[src/rtl/quadenc_pkg.sv]
// Shared types and constants for the quadrature encoder counter with index support.
package quadenc_pkg;

    typedef enum logic [1:0] {
        IDLE     = 2'd0,
        ARMED    = 2'd1,
        CAPTURED = 2'd2
    } idx_state_e;

    localparam int QUAD_X4 = 0;
    localparam int QUAD_X2 = 1;
    localparam int QUAD_X1 = 2;

    localparam int FILT_W = 8;

endpackage

[src/rtl/quadenc_filter.sv]
// Two-flop synchroniser followed by a stability filter: the output follows the
// synchronised input only after it has differed for FILTER_LEN consecutive cycles.
module quadenc_filter
    import quadenc_pkg::*;
#(
    parameter int FILTER_LEN = 4
) (
    input  logic clk,
    input  logic rst_n,
    input  logic din,
    output logic dout
);

    localparam logic [FILT_W-1:0] LAST = FILT_W'(FILTER_LEN - 1);

    logic              sync1;
    logic              sync2;
    logic [FILT_W-1:0] fcnt;

    always_ff @(posedge clk or negedge rst_n) begin
        if (!rst_n) begin
            sync1 <= 1'b0;
            sync2 <= 1'b0;
            fcnt  <= '0;
            dout  <= 1'b0;
        end else begin
            sync1 <= din;
            sync2 <= sync1;
            if (sync2 == dout) begin
                fcnt <= '0;
            end else if (fcnt == LAST) begin
                dout <= sync2;
                fcnt <= '0;
            end else begin
                fcnt <= fcnt + 1'b1;
            end
        end
    end

endmodule

[src/rtl/quadencoderz_filt.sv]
// Filtered quadrature counter with index arming/capture, preset load and a sticky
// illegal-transition flag.
module quadencoderz_filt
    import quadenc_pkg::*;
#(
    parameter int BITS       = 32,
    parameter int QUAD_TYPE  = QUAD_X4,
    parameter int FILTER_LEN = 4
) (
    input  logic                   clk,
    input  logic                   rst_n,
    input  logic                   a,
    input  logic                   b,
    input  logic                   z,
    input  logic                   indexenable,
    input  logic                   cntreset,
    input  logic                   load,
    input  logic signed [BITS-1:0] preset,
    input  logic                   err_clr,
    output logic                   indexout,
    output logic signed [BITS-1:0] index_pos,
    output logic signed [BITS-1:0] position,
    output logic                   direction,
    output logic                   quad_err
);

    localparam logic signed [BITS-1:0] ONE   = {{(BITS-1){1'b0}}, 1'b1};
    localparam logic signed [BITS-1:0] M_ONE = {BITS{1'b1}};

    logic fa, fb, fz;
    logic ap, bp, zp;
    logic step, up, err_evt, zrise, capture;
    logic signed [BITS-1:0] count;
    logic signed [BITS-1:0] count_nxt;
    idx_state_e state;

    quadenc_filter #(.FILTER_LEN(FILTER_LEN)) u_filt_a (.clk(clk), .rst_n(rst_n), .din(a), .dout(fa));
    quadenc_filter #(.FILTER_LEN(FILTER_LEN)) u_filt_b (.clk(clk), .rst_n(rst_n), .din(b), .dout(fb));
    quadenc_filter #(.FILTER_LEN(FILTER_LEN)) u_filt_z (.clk(clk), .rst_n(rst_n), .din(z), .dout(fz));

    assign step     = (fa ^ ap) ^ (fb ^ bp);
    assign up       = fa ^ bp;
    assign err_evt  = (fa ^ ap) & (fb ^ bp);
    assign zrise    = fz & ~zp;
    assign capture  = (state == ARMED) && zrise;
    assign position = count >>> QUAD_TYPE;

    // Load beats an index reset, which beats a plain step; a step coincident with
    // an index reset still counts from zero.
    always_comb begin
        count_nxt = count;
        if (load) begin
            count_nxt = preset;
        end else if (capture && cntreset) begin
            count_nxt = step ? (up ? ONE : M_ONE) : '0;
        end else if (step) begin
            count_nxt = up ? count + ONE : count - ONE;
        end
    end

    always_ff @(posedge clk or negedge rst_n) begin
        if (!rst_n) begin
            ap        <= 1'b0;
            bp        <= 1'b0;
            zp        <= 1'b0;
            count     <= '0;
            direction <= 1'b0;
            quad_err  <= 1'b0;
        end else begin
            ap    <= fa;
            bp    <= fb;
            zp    <= fz;
            count <= count_nxt;
            if (step && !load) begin
                direction <= up;
            end
            if (err_evt) begin
                quad_err <= 1'b1;
            end else if (err_clr) begin
                quad_err <= 1'b0;
            end
        end
    end

    // Index arming FSM; capture takes precedence over disarm in the same cycle.
    always_ff @(posedge clk or negedge rst_n) begin
        if (!rst_n) begin
            state     <= IDLE;
            indexout  <= 1'b0;
            index_pos <= '0;
        end else begin
            case (state)
                IDLE: begin
                    if (indexenable) begin
                        state    <= ARMED;
                        indexout <= 1'b1;
                    end
                end
                ARMED: begin
                    if (zrise) begin
                        state     <= CAPTURED;
                        indexout  <= 1'b0;
                        index_pos <= position;
                    end else if (!indexenable) begin
                        state    <= IDLE;
                        indexout <= 1'b0;
                    end
                end
                CAPTURED: begin
                    if (!indexenable) begin
                        state <= IDLE;
                    end
                end
                default: begin
                    state    <= IDLE;
                    indexout <= 1'b0;
                end
            endcase
        end
    end

endmodule

[config.mk]
export PLATFORM = ihp-sg13g2
export DESIGN_NAME = quadencoderz_filt
export DESIGN_NICKNAME = d
export VERILOG_FILES = /design/src/rtl/quadenc_pkg.sv /design/src/rtl/quadenc_filter.sv /design/src/rtl/quadencoderz_filt.sv
export SDC_FILE = /design/constraint.sdc
export NUM_CORES = 1
export LEC_CHECK = 0
export BUFFER_PORTS_ARGS = -buffer_cell sg13g2_buf_1
export CORE_MARGIN = 25
export CORE_UTILIZATION = 40
export CTS_BUF_LIST = sg13g2_buf_4 sg13g2_buf_8
export CTS_CLUSTER_SIZE = 8
export DETAILED_ROUTE_END_ITERATION = 8
export PLACE_DENSITY = 0.72
export SYNTH_ARGS = -nofsm -noshare
export SYNTH_HDL_FRONTEND = slang
export SYNTH_SLANG_ARGS = --single-unit
[constraint.sdc]
create_clock -name clk -period 1.59 [get_ports clk]
set_clock_uncertainty 0.2 [all_clocks]
set_input_delay 0.159 -clock clk [delete_from_list [all_inputs] [get_ports clk]]
set_output_delay 0.159 -clock clk [all_outputs]
set_load 0.1 [all_outputs]
---- Word level (Yosys, flattened, before mapping) ----
Index checks and enable logic that the tools add are counted.
storage, ports and cells
  register bits ........................... 105
  bits of input ports ..................... 41
  output and inout bits ................... 67
  logic and storage cells ................. 81
cells by class
  add/sub/neg operators ................... 5
  eq/ne operators ......................... 10
  multiplexer cells ....................... 22
  bitwise gates (word level) .............. 11
  reductions and logical operators ........ 12
operators by type and width
  cell                                                                  count
  32-bit 2-to-1 mux                                                     6
  8-bit 2-to-1 mux                                                      6
  32-bit by 2-bit adder with 32-bit output, second input constant       1
  32-bit by 2-bit subtractor with 32-bit output, second input constant  1
  8-bit by 1-bit adder with 8-bit output, second input constant         3
  8-bit by 2-bit == test with 1-bit output, second input constant       3
  2-bit AND reduction                                                   4
  2-bit 2-to-1 mux                                                      3
  2-bit case mux with 3 select lines                                    1
  1-bit 2-to-1 mux                                                      5
  1-bit NOT                                                             5
  1-bit XOR                                                             4
  1-bit == test                                                         3
  1-bit logical AND                                                     3
  3-bit inequality test, second input constant                          1
  1-bit case mux with 3 select lines                                    1
  3-bit AND reduction                                                   1
  3-bit nonzero test                                                    1
  1-bit bitwise AND                                                     2
  2-bit by 1-bit == test with 1-bit output, second input constant       1
  2-bit == test, second input constant                                  1
  2-bit logical NOT                                                     1
  2-bit inequality test, second input constant                          1
  2-bit nonzero test                                                    1
  1-bit logical NOT                                                     1

---- Longest topological paths before layout ----
Gate-level depths: netlist of run 1.
  depth in word-level cells ............... 6
  depth in mapped cells ................... 11
  depth with buffers taken out ............ 7

---- By module ----
Synthesis of run 1 repeated with hierarchy kept, for this count alone.
unflattened totals
  cell total of the unflattened synthesis .. 700
  area, all modules ....................... 11,478.7 µm²
by module, submodules not included
  module             instances  cells each  area an instance (µm²)  seq. area each (µm²)
  quadencoderz_filt  1          556         8,686.3                 3,527.2
  quadenc_filter     3          48          930.8                   538.9

---- Worst setup path before layout of run 1 ----
Ideal clock, no wire load.
  path kind ............................... reg-to-reg
  start ................................... reg count[7], in the netlist position[7]
  end ..................................... reg count[30], in the netlist position[30]
  library setup time ...................... 0.122 ns
  data arrival time ....................... 1.743 ns
  data required time ...................... 1.268 ns
  setup slack ............................. -0.475 ns
  cell stages (with the launch flop) ...... 10
  period minus slack after synthesis ...... 2.065 ns
  cell sequence ........................... dfrbpq_1 -> buf_8 -> nand4_1 -> or3_1 -> a221oi_1 -> buf_4 -> a21oi_2 -> mux2_1 -> a221oi_1 -> o21ai_1
between the ends
  word-level cells in the longest chain between the ends .. 5
RTL lines
  element                                                                                                           RTL line                 text
  start: declaration                                                                                                quadencoderz_filt.sv:33  logic signed [BITS-1:0] count;
  start signal: assignment                                                                                          quadencoderz_filt.sv:73  count <= count_nxt;
  32-bit by 2-bit subtractor with 32-bit output / 32-bit by 2-bit adder with 32-bit output (equally long branches)  quadencoderz_filt.sv:57  count_nxt = up ? count + ONE : count - ONE;
  32-bit 2-to-1 mux *                                                                                               quadencoderz_filt.sv:57
  32-bit 2-to-1 mux *                                                                                               quadencoderz_filt.sv:56  end else if (step) begin
  32-bit 2-to-1 mux *                                                                                               quadencoderz_filt.sv:54  end else if (capture && cntreset) begin
  32-bit 2-to-1 mux *                                                                                               quadencoderz_filt.sv:52  if (load) begin
Mark *: on every way between the ends. The rest lies on a longest branch, timed or not. The select of a mux whose other input is x is not followed.
A chain may end at the register's enable or synchronous reset.

---- Final worst setup path of run 1 ----
  start ................................... reg count[11], in the netlist position[11]
  end ..................................... reg count[26], in the netlist position[26]
The elaborated chain is that of the path after synthesis.

==> reports/qor.yml, run 1 <==
overflow: 0
grt_pass1_vias: 6115
utilization_pct: 52.3
cts_made_buffers: 17
final_cell_mix: "buf_1, dfrbpq_1, nor2_1, o21ai_1, buf_2"
root_buffer: "buf_8"
maxSlewHeadroom_pct: 82.2
drv_cap: 0
path_clk_slew_ns: 0.04
start_kind: "flip-flop"
grt_use_metal2_pct: 18.6
start_util_pct: 41.0
finalCritPeriodShare_pct: 113
grt.metal4_usage_pct: 0.0913
hpwl_mm: 21.4
synth_comb_area_leader: "simple AND/OR/NAND/NOR gates"
finalSetupViolations: 26
cp-end-kind: "flip-flop"
max_freq_mhz: 556
grt_busiest_layer: "Metal2"
drc: 0
wl_per_cell_um: 27.2
path_class: "flip-flop to flip-flop"
final_cell_count_no_fill: 1019
die_x_um: 220
final_common_cell: "buf_1"
final_nets: 1047
slew_viol_final: 0
drv_fanout: 1
ys_types: 35
setup_slack_ns: -0.208
coreArea_mm2: 0.0282
io_pins: 108
synth-simple-area-share_pct: 23.2
power_mw: 16.6
clk_latency_ns: 0.24
whs_ns: 0.0123
ys_ff_latch: 105
synth_xor_area_share_pct: 5.78
hold_violations: 0
synth_seq_area_share_pct: 44.5
drtIter0Drc: 382
vias: 6090
grt_pass1_wl_mm: 42.0
netlist_instances: 706
arrival_ns: 1.71
cts_tree: "built"
synth.area.mux_share_pct: 6.28
vias_per_cell: 5.98
die_h_um: 220
critPathMaxFanout: 5
rsz0062_at_grt: "true"
ir_drop_uv: 39900
rows: 44
synth_compound_area_share_pct: 12.2
htree_levels: 4
track_usage_pct: 7.54
place.gp.congestion: 0.538
cts.sinks: 105
layout_min_cycle_time_ns: 1.80
violations: "max-fanout violations, negative setup slack"
yosysWarnings: 1
grt_max_degree: 17
postRouteAntennaNets: 0
hp-class: "input pin to flip-flop"
grt_util_metal3_pct: 12.1
area_growth_pct: 27.7
cts_buffer_depth: 2
routed_wl_mm: 27.7
portBuffers: 107
synth.net_count: 747
synth_area_mm2: 0.0115
p_leak_nw: 933
place_inst: 927
dieArea_mm2: 0.0484
antennaDiodeCount: 0
tapCellCount: 0
worstPathRequired_ns: 1.50
layout-drive-gt1-share_pct: 14.6
avgSynthCellArea_um2: 16.4
powerDensity_mw_per_mm2: 1130
worst_pin_slew_ns: 0.447
drt-pass1-iter-count: 5
antenna_found_initial: 0
outcome: "finished with violations"
[registers in the layout (all words and copies together), names as in the netlist, 2 cells and up]
name           flops
index_pos         32
position          32
u_filt_a.fcnt      8
u_filt_b.fcnt      8
u_filt_z.fcnt      8
state              2
[kinds of logic after synthesis]
logic type / Yosys count
compound gates: 142
simple gates: 288
buf+inv: 85
flops: 105
mux: 40
xor+xnor: 46
[timing repair]
action                                  CTS  global route
endpoints found under the setup margin   30            31
resized for setup                        26            44
setup buffers                            20            10
gates cloned                              0             0
pin swaps                                19            35
hold buffers                             34             0
endpoints found under the hold margin    36             0
[Yosys cell counts]
library cell | number | area [um2]
dfrbpq_1 | 105 | 5140
nor2_1 | 84 | 610
o21ai_1 | 67 | 608
a21oi_1 | 43 | 390
buf_1 | 40 | 290
mux2_1 | 40 | 726
nand2_1 | 40 | 290
xnor2_1 | 33 | 479
nand4_1 | 25 | 272
nand3_1 | 20 | 181
and2_1 | 18 | 163
nor4_1 | 17 | 185
inv_1 | 15 | 81.6
xor2_1 | 13 | 189
a221oi_1 | 12 | 174
nor3_1 | 12 | 109
and3_1 | 11 | 140
and4_1 | 11 | 160
nand3b_1 | 11 | 140
a22oi_1 | 10 | 108
buf_4 | 10 | 145
nand2b_1 | 10 | 90.7
a21o_1 | 9 | 114
buf_2 | 9 | 81.6
nor2b_1 | 9 | 81.6
buf_8 | 8 | 189
or2_1 | 6 | 54.4
or3_1 | 4 | 50.8
or4_1 | 4 | 58.1
buf_16 | 3 | 136
nor3_2 | 3 | 49.0
a21oi_2 | 1 | 14.5
and2_2 | 1 | 10.9
nor4_2 | 1 | 21.8
or2_2 | 1 | 10.9
[power by group]
part,internal [mW],switching (mW)
combinational,3.36,6.26
clock,0.809,0.692
sequential,4.99,0.490
total,9.16,7.44
[critical path: stages (launching register included)]
cell and delay, ns:
dfrbpq_2 0.19, buf_8 0.07, or4_1 0.25, mux2_1 0.16
a221oi_1 0.11, buf_2 0.14, a21oi_2 0.13, buf_2 0.12
o21ai_1 0.10, a22oi_1 0.12, a21oi_1 0.08
[routing by layer]
layer   up-vias  wire, um
Metal3      151     12200
Metal4        0       781
Metal5        -         0
Metal1     3174         -
Metal2     2765     14700
[through the flow]
stage / setup TNS (ns) / instance area, um2 / worst slack, ns
2_1_floorplan: -2.93 / 11700 / -0.285
3_3_place_gp: -2.48 / 13100 / -0.150
3_5_place_dp: -2.87 / 13100 / -0.155
4_1_cts: -1.38 / 14400 / -0.130
5_1_grt: -4.84 / 14700 / -0.276
6_report: -2.58 / 14700 / -0.208
[cell type report]
class	count	area [um2]
fill	1597	13400
multi-input combinational	516	5650
sequential	105	5190
timing repair buffer	351	3340
clock buffer	17	401
clock inverter	15	81.6
inverter	15	81.6
[worst paths after layout]
| kind | startpoint | end | slack, ns | cells past startpoint |
|---|---|---|---|---|
| worst min-delay path | preset[20] | position[20]$_DFFE_PN0P_ | 0.01 | 4 |
| max in group asynchronous | rst_n | index_pos[26]$_DFFE_PN0P_ | 0.69 | 3 |
| min in group asynchronous | rst_n | u_filt_z.fcnt[2]$_DFF_PN0_ | 0.04 | 1 |
| worst max-delay path | position[11]$_DFFE_PN0P_ | position[26]$_DFFE_PN0P_ | -0.21 | 10 |
| worst max register to register | position[11]$_DFFE_PN0P_ | position[26]$_DFFE_PN0P_ | -0.21 | 10 |
| worst min register to register | u_filt_z.dout$_DFFE_PN0P_ | zp$_DFF_PN0_ | 0.04 | 0 |
Note: power is estimated with default switching activity, not from simulation.
==> inputs of run 2 (changes only) <==
--- a/config.mk
+++ b/config.mk
@@ -11,7 +11,7 @@
 export CTS_BUF_LIST = sg13g2_buf_4 sg13g2_buf_8
 export CTS_CLUSTER_SIZE = 8
 export DETAILED_ROUTE_END_ITERATION = 8
-export PLACE_DENSITY = 0.72
+export PLACE_DENSITY = 0.7
 export SYNTH_ARGS = -nofsm -noshare
 export SYNTH_HDL_FRONTEND = slang
 export SYNTH_SLANG_ARGS = --single-unit
==> constraint.sdc (replaced) <==
create_clock -name clk -period 2 [get_ports clk]
set_clock_uncertainty 0.2 [all_clocks]
set_input_delay 0.2 -clock clk [delete_from_list [all_inputs] [get_ports clk]]
set_output_delay 0.2 -clock clk [all_outputs]
set_load 0.1 [all_outputs]
==> reports/qor.yml, run 2 (synthesis gave the netlist of run 1 again) <==
portBuffers: 107
path_class: "flip-flop to flip-flop"
path_clk_slew_ns: 0.04
worst_path_largest_cell_delay_ns: 0.22
start_util_pct: 41.0
grt_pass1_vias: 5811
worstPathRequired_ns: 1.92
crit_buf_inv: 2
antenna_found_initial: 0
tns_ns: 0
tapCellCount: 0
die_x_um: 220
critPathMaxFanout: 7
vias_per_cell: 6.25
outcome: "finished with violations"
drc: 0
arrival_ns: 1.78
finalCritPeriodShare_pct: 93.1
overflow: 0
pre_cts_ws_ns: 0.0999
cp-end-kind: "flip-flop"
drt-pass1-iter-count: 4
grt_pass1_wl_mm: 39.6
final_cell_mix: "buf_1, dfrbpq_1, nor2_1, o21ai_1, a21oi_1"
clk_latency_ns: 0.25
hold_violations: 0
grt_max_degree: 17
start_kind: "flip-flop"
final_common_cell: "buf_1"
setup_slack_ns: 0.137
max_freq_mhz: 537
htree_levels: 4
cts_tree: "built"
ir_drop_uv: 11900
layout-drive-gt1-share_pct: 5.10
path_cells: "nand3_1, buf_1, nor3_2, a221oi_1, buf_1, o21ai_1, nand2_1, a221oi_1, a21o_1"
finalSetupViolations: 0
track_usage_pct: 7.17
maxSlewHeadroom_pct: 82.4
final_nets: 949
routed_wl_mm: 26.0
whs_ns: 0.0395
area_growth_pct: 15.8
coreArea_mm2: 0.0282
cts_made_buffers: 17
hp-class: "input pin to flip-flop"
drv_fanout: 1
io_pins: 108
root_buffer: "buf_8"
drtIter0Drc: 320
hpwl_mm: 20.4
place.gp.congestion: 0.531
regToRegSetupSlack_ns: 0.14
utilization_pct: 47.5
p_leak_nw: 999
cts_buffer_depth: 2
postRouteAntennaNets: 0
drv_cap: 0
violations: "max-fanout violations"
slowest_stage: "dfrbpq_2"
rsz0062_at_grt: "false"
rows: 44
critical-path-top-delay-family: "compound AO/OA/AOI/OAI gates"
dieArea_mm2: 0.0484
slew_viol_final: 0
layout_min_cycle_time_ns: 1.86
worst_pin_slew_ns: 0.442
wl_per_cell_um: 28.2
vias: 5756
die_h_um: 220
cts.sinks: 105
antennaDiodeCount: 0
powerDensity_mw_per_mm2: 891
[run 2: cell count changes in the layout (fill, tap and decap cells not counted), sizes merged]
cell / change
buf: -96
dlygate4sd3: -2
[run 2: path summary, 6_finish.rpt]
| check | startpoint | end | cells past startpoint |
|---|---|---|---|
| max | position[2]$_DFFE_PN0P_ | position[25]$_DFFE_PN0P_ | 9 |
| min | preset[25] | position[25]$_DFFE_PN0P_ | 4 |
| max reg2reg | position[2]$_DFFE_PN0P_ | position[25]$_DFFE_PN0P_ | 9 |
| min reg2reg | u_filt_z.dout$_DFFE_PN0P_ | zp$_DFF_PN0_ | 0 |
| max in group asynchronous | rst_n | index_pos[16]$_DFFE_PN0P_ | 3 |
| min in group asynchronous | rst_n | u_filt_z.sync1$_DFF_PN0_ | 1 |
[run 2: area by class of cell]
| class | count | area (um2) |
|---|---|---|
| inverter | 15 | 81.6 |
| sequential | 105 | 5160 |
| fill | 1651 | 14800 |
| clock inverter | 15 | 81.6 |
| clock buffer | 17 | 401 |
| multi-input combinational | 516 | 5480 |
| timing repair buffer | 253 | 2170 |
[run 2: what timing repair did]
item	CTS	global route
resized for setup	0	1
endpoints found under the hold margin	31	1
hold buffers	31	1
setup endpoints to repair	0	12
setup buffers	0	11
[run 2: layer usage]
layer / GRT usage, % / share of wire (%) / routed length (um) / up-vias
Metal4: 0.119 / 4.1 / 1070 / 0
Metal5: 0 / 0 / 0 / -
Metal2: 17.5 / 51 / 13300 / 2662
Metal3: 11.7 / 45 / 11600 / 128
Metal1: - / - / - / 2966
[run 2: stage by stage]
stage / power [mW] / cell area (um2) / std cells
floorplan: 9.48 / 11600 / 706
global placement: 10.6 / 12300 / 846
detailed placement: 10.6 / 12300 / 846
CTS: 11.9 / 13300 / 909
global route: 12.6 / 13400 / 921
finish: 11.9 / 13400 / 921
[run 2: worst reg2reg max path, stage by stage, from the launching register on]
cell	delay (ns)
dfrbpq_2	0.22
nand3_1	0.13
buf_1	0.16
nor3_2	0.20
a221oi_1	0.16
buf_1	0.17
o21ai_1	0.15
nand2_1	0.09
a221oi_1	0.16
a21o_1	0.10
[run 2: power by group]
group | internal (mW) | switching, mW
clock | 0.643 | 0.550
combinational | 1.81 | 4.50
sequential | 3.94 | 0.482
==> inputs of run 3 (changes only) <==
--- a/config.mk
+++ b/config.mk
@@ -6,12 +6,15 @@
 export NUM_CORES = 1
 export LEC_CHECK = 0
 export BUFFER_PORTS_ARGS = -buffer_cell sg13g2_buf_1
+export CELL_PAD_IN_SITES_DETAIL_PLACEMENT = 0
+export CELL_PAD_IN_SITES_GLOBAL_PLACEMENT = 1
 export CORE_MARGIN = 25
 export CORE_UTILIZATION = 40
 export CTS_BUF_LIST = sg13g2_buf_4 sg13g2_buf_8
 export CTS_CLUSTER_SIZE = 8
 export DETAILED_ROUTE_END_ITERATION = 8
-export PLACE_DENSITY = 0.7
+export PLACE_DENSITY_LB_ADDON = 0.15
 export SYNTH_ARGS = -nofsm -noshare
 export SYNTH_HDL_FRONTEND = slang
+export SYNTH_HIERARCHICAL = 1
 export SYNTH_SLANG_ARGS = --single-unit
==> reports/qor.yml, run 3 <==
postRouteAntennaNets: 0
final_cell_mix: "buf_1, dfrbpq_1, nor2_1, o21ai_1, mux2_1"
grt_pass1_wl_mm: 42.6
stdcell_area_mm2: 0.0132
yosys-top-cells-count: "dfrbpq_1, nor2_1, o21ai_1"
violations: "negative hold slack, max-fanout violations"
vias: 5771
track_usage_pct: 7.78
crit_end: "position[18]$_DFFE_PN0P_"
timing.critical_path.from: "u_filt_a/dout$_DFFE_PN0P_"
drc: 0
layout-drive-gt1-share_pct: 4.91
slew_viol_final: 0
reg2reg_to: "position[18]$_DFFE_PN0P_"
critPathMaxFanout: 8
path_clk_slew_ns: 0.03
cts_tree: "built"
wl_metal3_mm: 12.5
hold_violations: 1
ys_top_cells_by_area: "dfrbpq_1, mux2_1, o21ai_1"
rr_worst_depth: 9
whs_ns: -0.00308
synth.most_common_cell: "dfrbpq_1"
grt_pass1_vias: 5933
avgSynthCellArea_um2: 16.4
synth.net_count: 741
worstPathRequired_ns: 1.91
final_common_cell: "buf_1"
coreArea_mm2: 0.0281
synth_comb_area_leader: "simple AND/OR/NAND/NOR gates"
tns_ns: 0
cp-end-kind: "flip-flop"
synth_top_area_share_pct: 44.8
clk_latency_ns: 0.24
die_x_um: 219
setup_slack_ns: 0.146
utilization_pct: 46.9
path_class: "flip-flop to flip-flop"
netlist_instances: 700
routed_wl_mm: 27.8
area_growth_pct: 14.7
pre_cts_ws_ns: 0.173
cts_buffer_depth: 2
tapCellCount: 0
rsz0062_at_grt: "false"
regToRegSetupSlack_ns: 0.15
start_kind: "flip-flop"
synth-main-ff-cell: "dfrbpq_1"
highest_layer: "Metal5"
worst_pin_slew_ns: 0.461
place.gp.congestion: 0.517
io_pins: 108
root_buffer: "buf_8"
portBuffers: 107
finalSetupViolations: 0
layout_min_cycle_time_ns: 1.85
synth.area.mux_share_pct: 6.80
powerDensity_mw_per_mm2: 852
maxSlewHeadroom_pct: 81.6
antennaDiodeCount: 0
hpwl_mm: 22.5
grt_max_degree: 17
ys_types: 34
fillers: 1737
ys_ff_latch: 105
vias_per_cell: 6.44
max_freq_mhz: 539
arrival_ns: 1.77
final_nets: 932
antenna_found_initial: 0
wl_per_cell_um: 31.0
hp-class: "flip-flop to flip-flop"
start_util_pct: 40.9
cts.sinks: 105
synth_top_area_cell: "dfrbpq_1"
rows: 44
ir_drop_uv: 13600
finalCritPeriodShare_pct: 92.7
drv_fanout: 1
die_h_um: 219
place_area_mm2: 0.0124
synth_xor_area_share_pct: 4.30
htree_levels: 4
wl_metal4_um: 582
drtIter0Drc: 298
synth_area_mm2: 0.0115
synth_compound_area_share_pct: 11.2
yosysWarnings: 6
synth-simple-area-share_pct: 25.7
drt-pass1-iter-count: 4
overflow: 0
p_leak_nw: 985
synth_seq_area_share_pct: 44.8
wl_metal2_mm: 14.6
outcome: "finished with violations"
drv_cap: 0
dieArea_mm2: 0.0481
worstReg2RegStart: "u_filt_a/dout$_DFFE_PN0P_"
cts_made_buffers: 17
-- run 3: routing by layer --
layer / global-route usage [%] / vias to the layer above
Metal5: 0 / -
Metal4: 0.0641 / 3
Metal3: 12.4 / 126
Metal2: 19.4 / 2693
Metal1: - / 2949
-- run 3: how the worst min path moves through the flow --
stage,start,endpoint,cells past startpoint
final,u_filt_b/sync1$_DFF_PN0_,u_filt_b/sync2$_DFF_PN0_,0
after global routing,u_filt_b/sync1$_DFF_PN0_,u_filt_b/sync2$_DFF_PN0_,0
after CTS,u_filt_b/sync1$_DFF_PN0_,u_filt_b/sync2$_DFF_PN0_,0
after global placement,u_filt_a/sync1$_DFF_PN0_,u_filt_a/sync2$_DFF_PN0_,0
after detailed placement,u_filt_a/sync1$_DFF_PN0_,u_filt_a/sync2$_DFF_PN0_,0
after floorplan,u_filt_a/sync1$_DFF_PN0_,u_filt_a/sync2$_DFF_PN0_,0
-- run 3: cells by family (layout without fill, tap and decap cells) --
logic type                count (synthesis)  in the layout
AOI/OAI and AO/OA                       127            127
DFF                                     105            105
buffers and inverters                    85            281
xor gates and xnor gates                 34             34
and+or+nand+nor                         306            306
muxes                                    43             43
-- run 3: worst max-delay path, cell delays in order, from the launching register on --
cell	delay, ns
dfrbpq_1	0.22
xnor2_1	0.15
buf_1	0.15
buf_2	0.14
nand4_1	0.10
a22oi_1	0.22
and2_1	0.20
o21ai_1	0.11
a221oi_1	0.15
nand2b_1	0.09
-- run 3: cell type report --
class	count	area, um2	area share (%)
Inverter	29	158	1.20
Clock buffer	17	401	3.04
Sequential cell	105	5140	39.0
Multi-Input combinational cell	510	5520	41.9
Clock inverter	7	38.1	0.289
Timing Repair Buffer	228	1920	14.5
-- run 3: through the flow --
step / power (mW) / hold slack (ns) / instances
after detailed placement: 10.0 / -0.0158 / 848
after CTS: 11.3 / 0.0000610 / 894
after floorplan: 8.88 / -0.0164 / 700
after global routing: 11.8 / 0.00587 / 896
final: 11.2 / -0.00308 / 896
after global placement: 9.99 / -0.0151 / 848
-- run 3: what timing repair did --
item | CTS | global route
hold buffers | 22 | 0
hold endpoints to repair | 23 | 0
endpoints found under the setup margin | 0 | 1
gates resized for setup | 0 | 0
setup buffers | 0 | 2
-- run 3: report_power, final --
part	internal, mW	switching, mW
clock	0.631	0.535
sequential	3.88	0.476
combinational	1.54	4.15
total	6.06	5.16
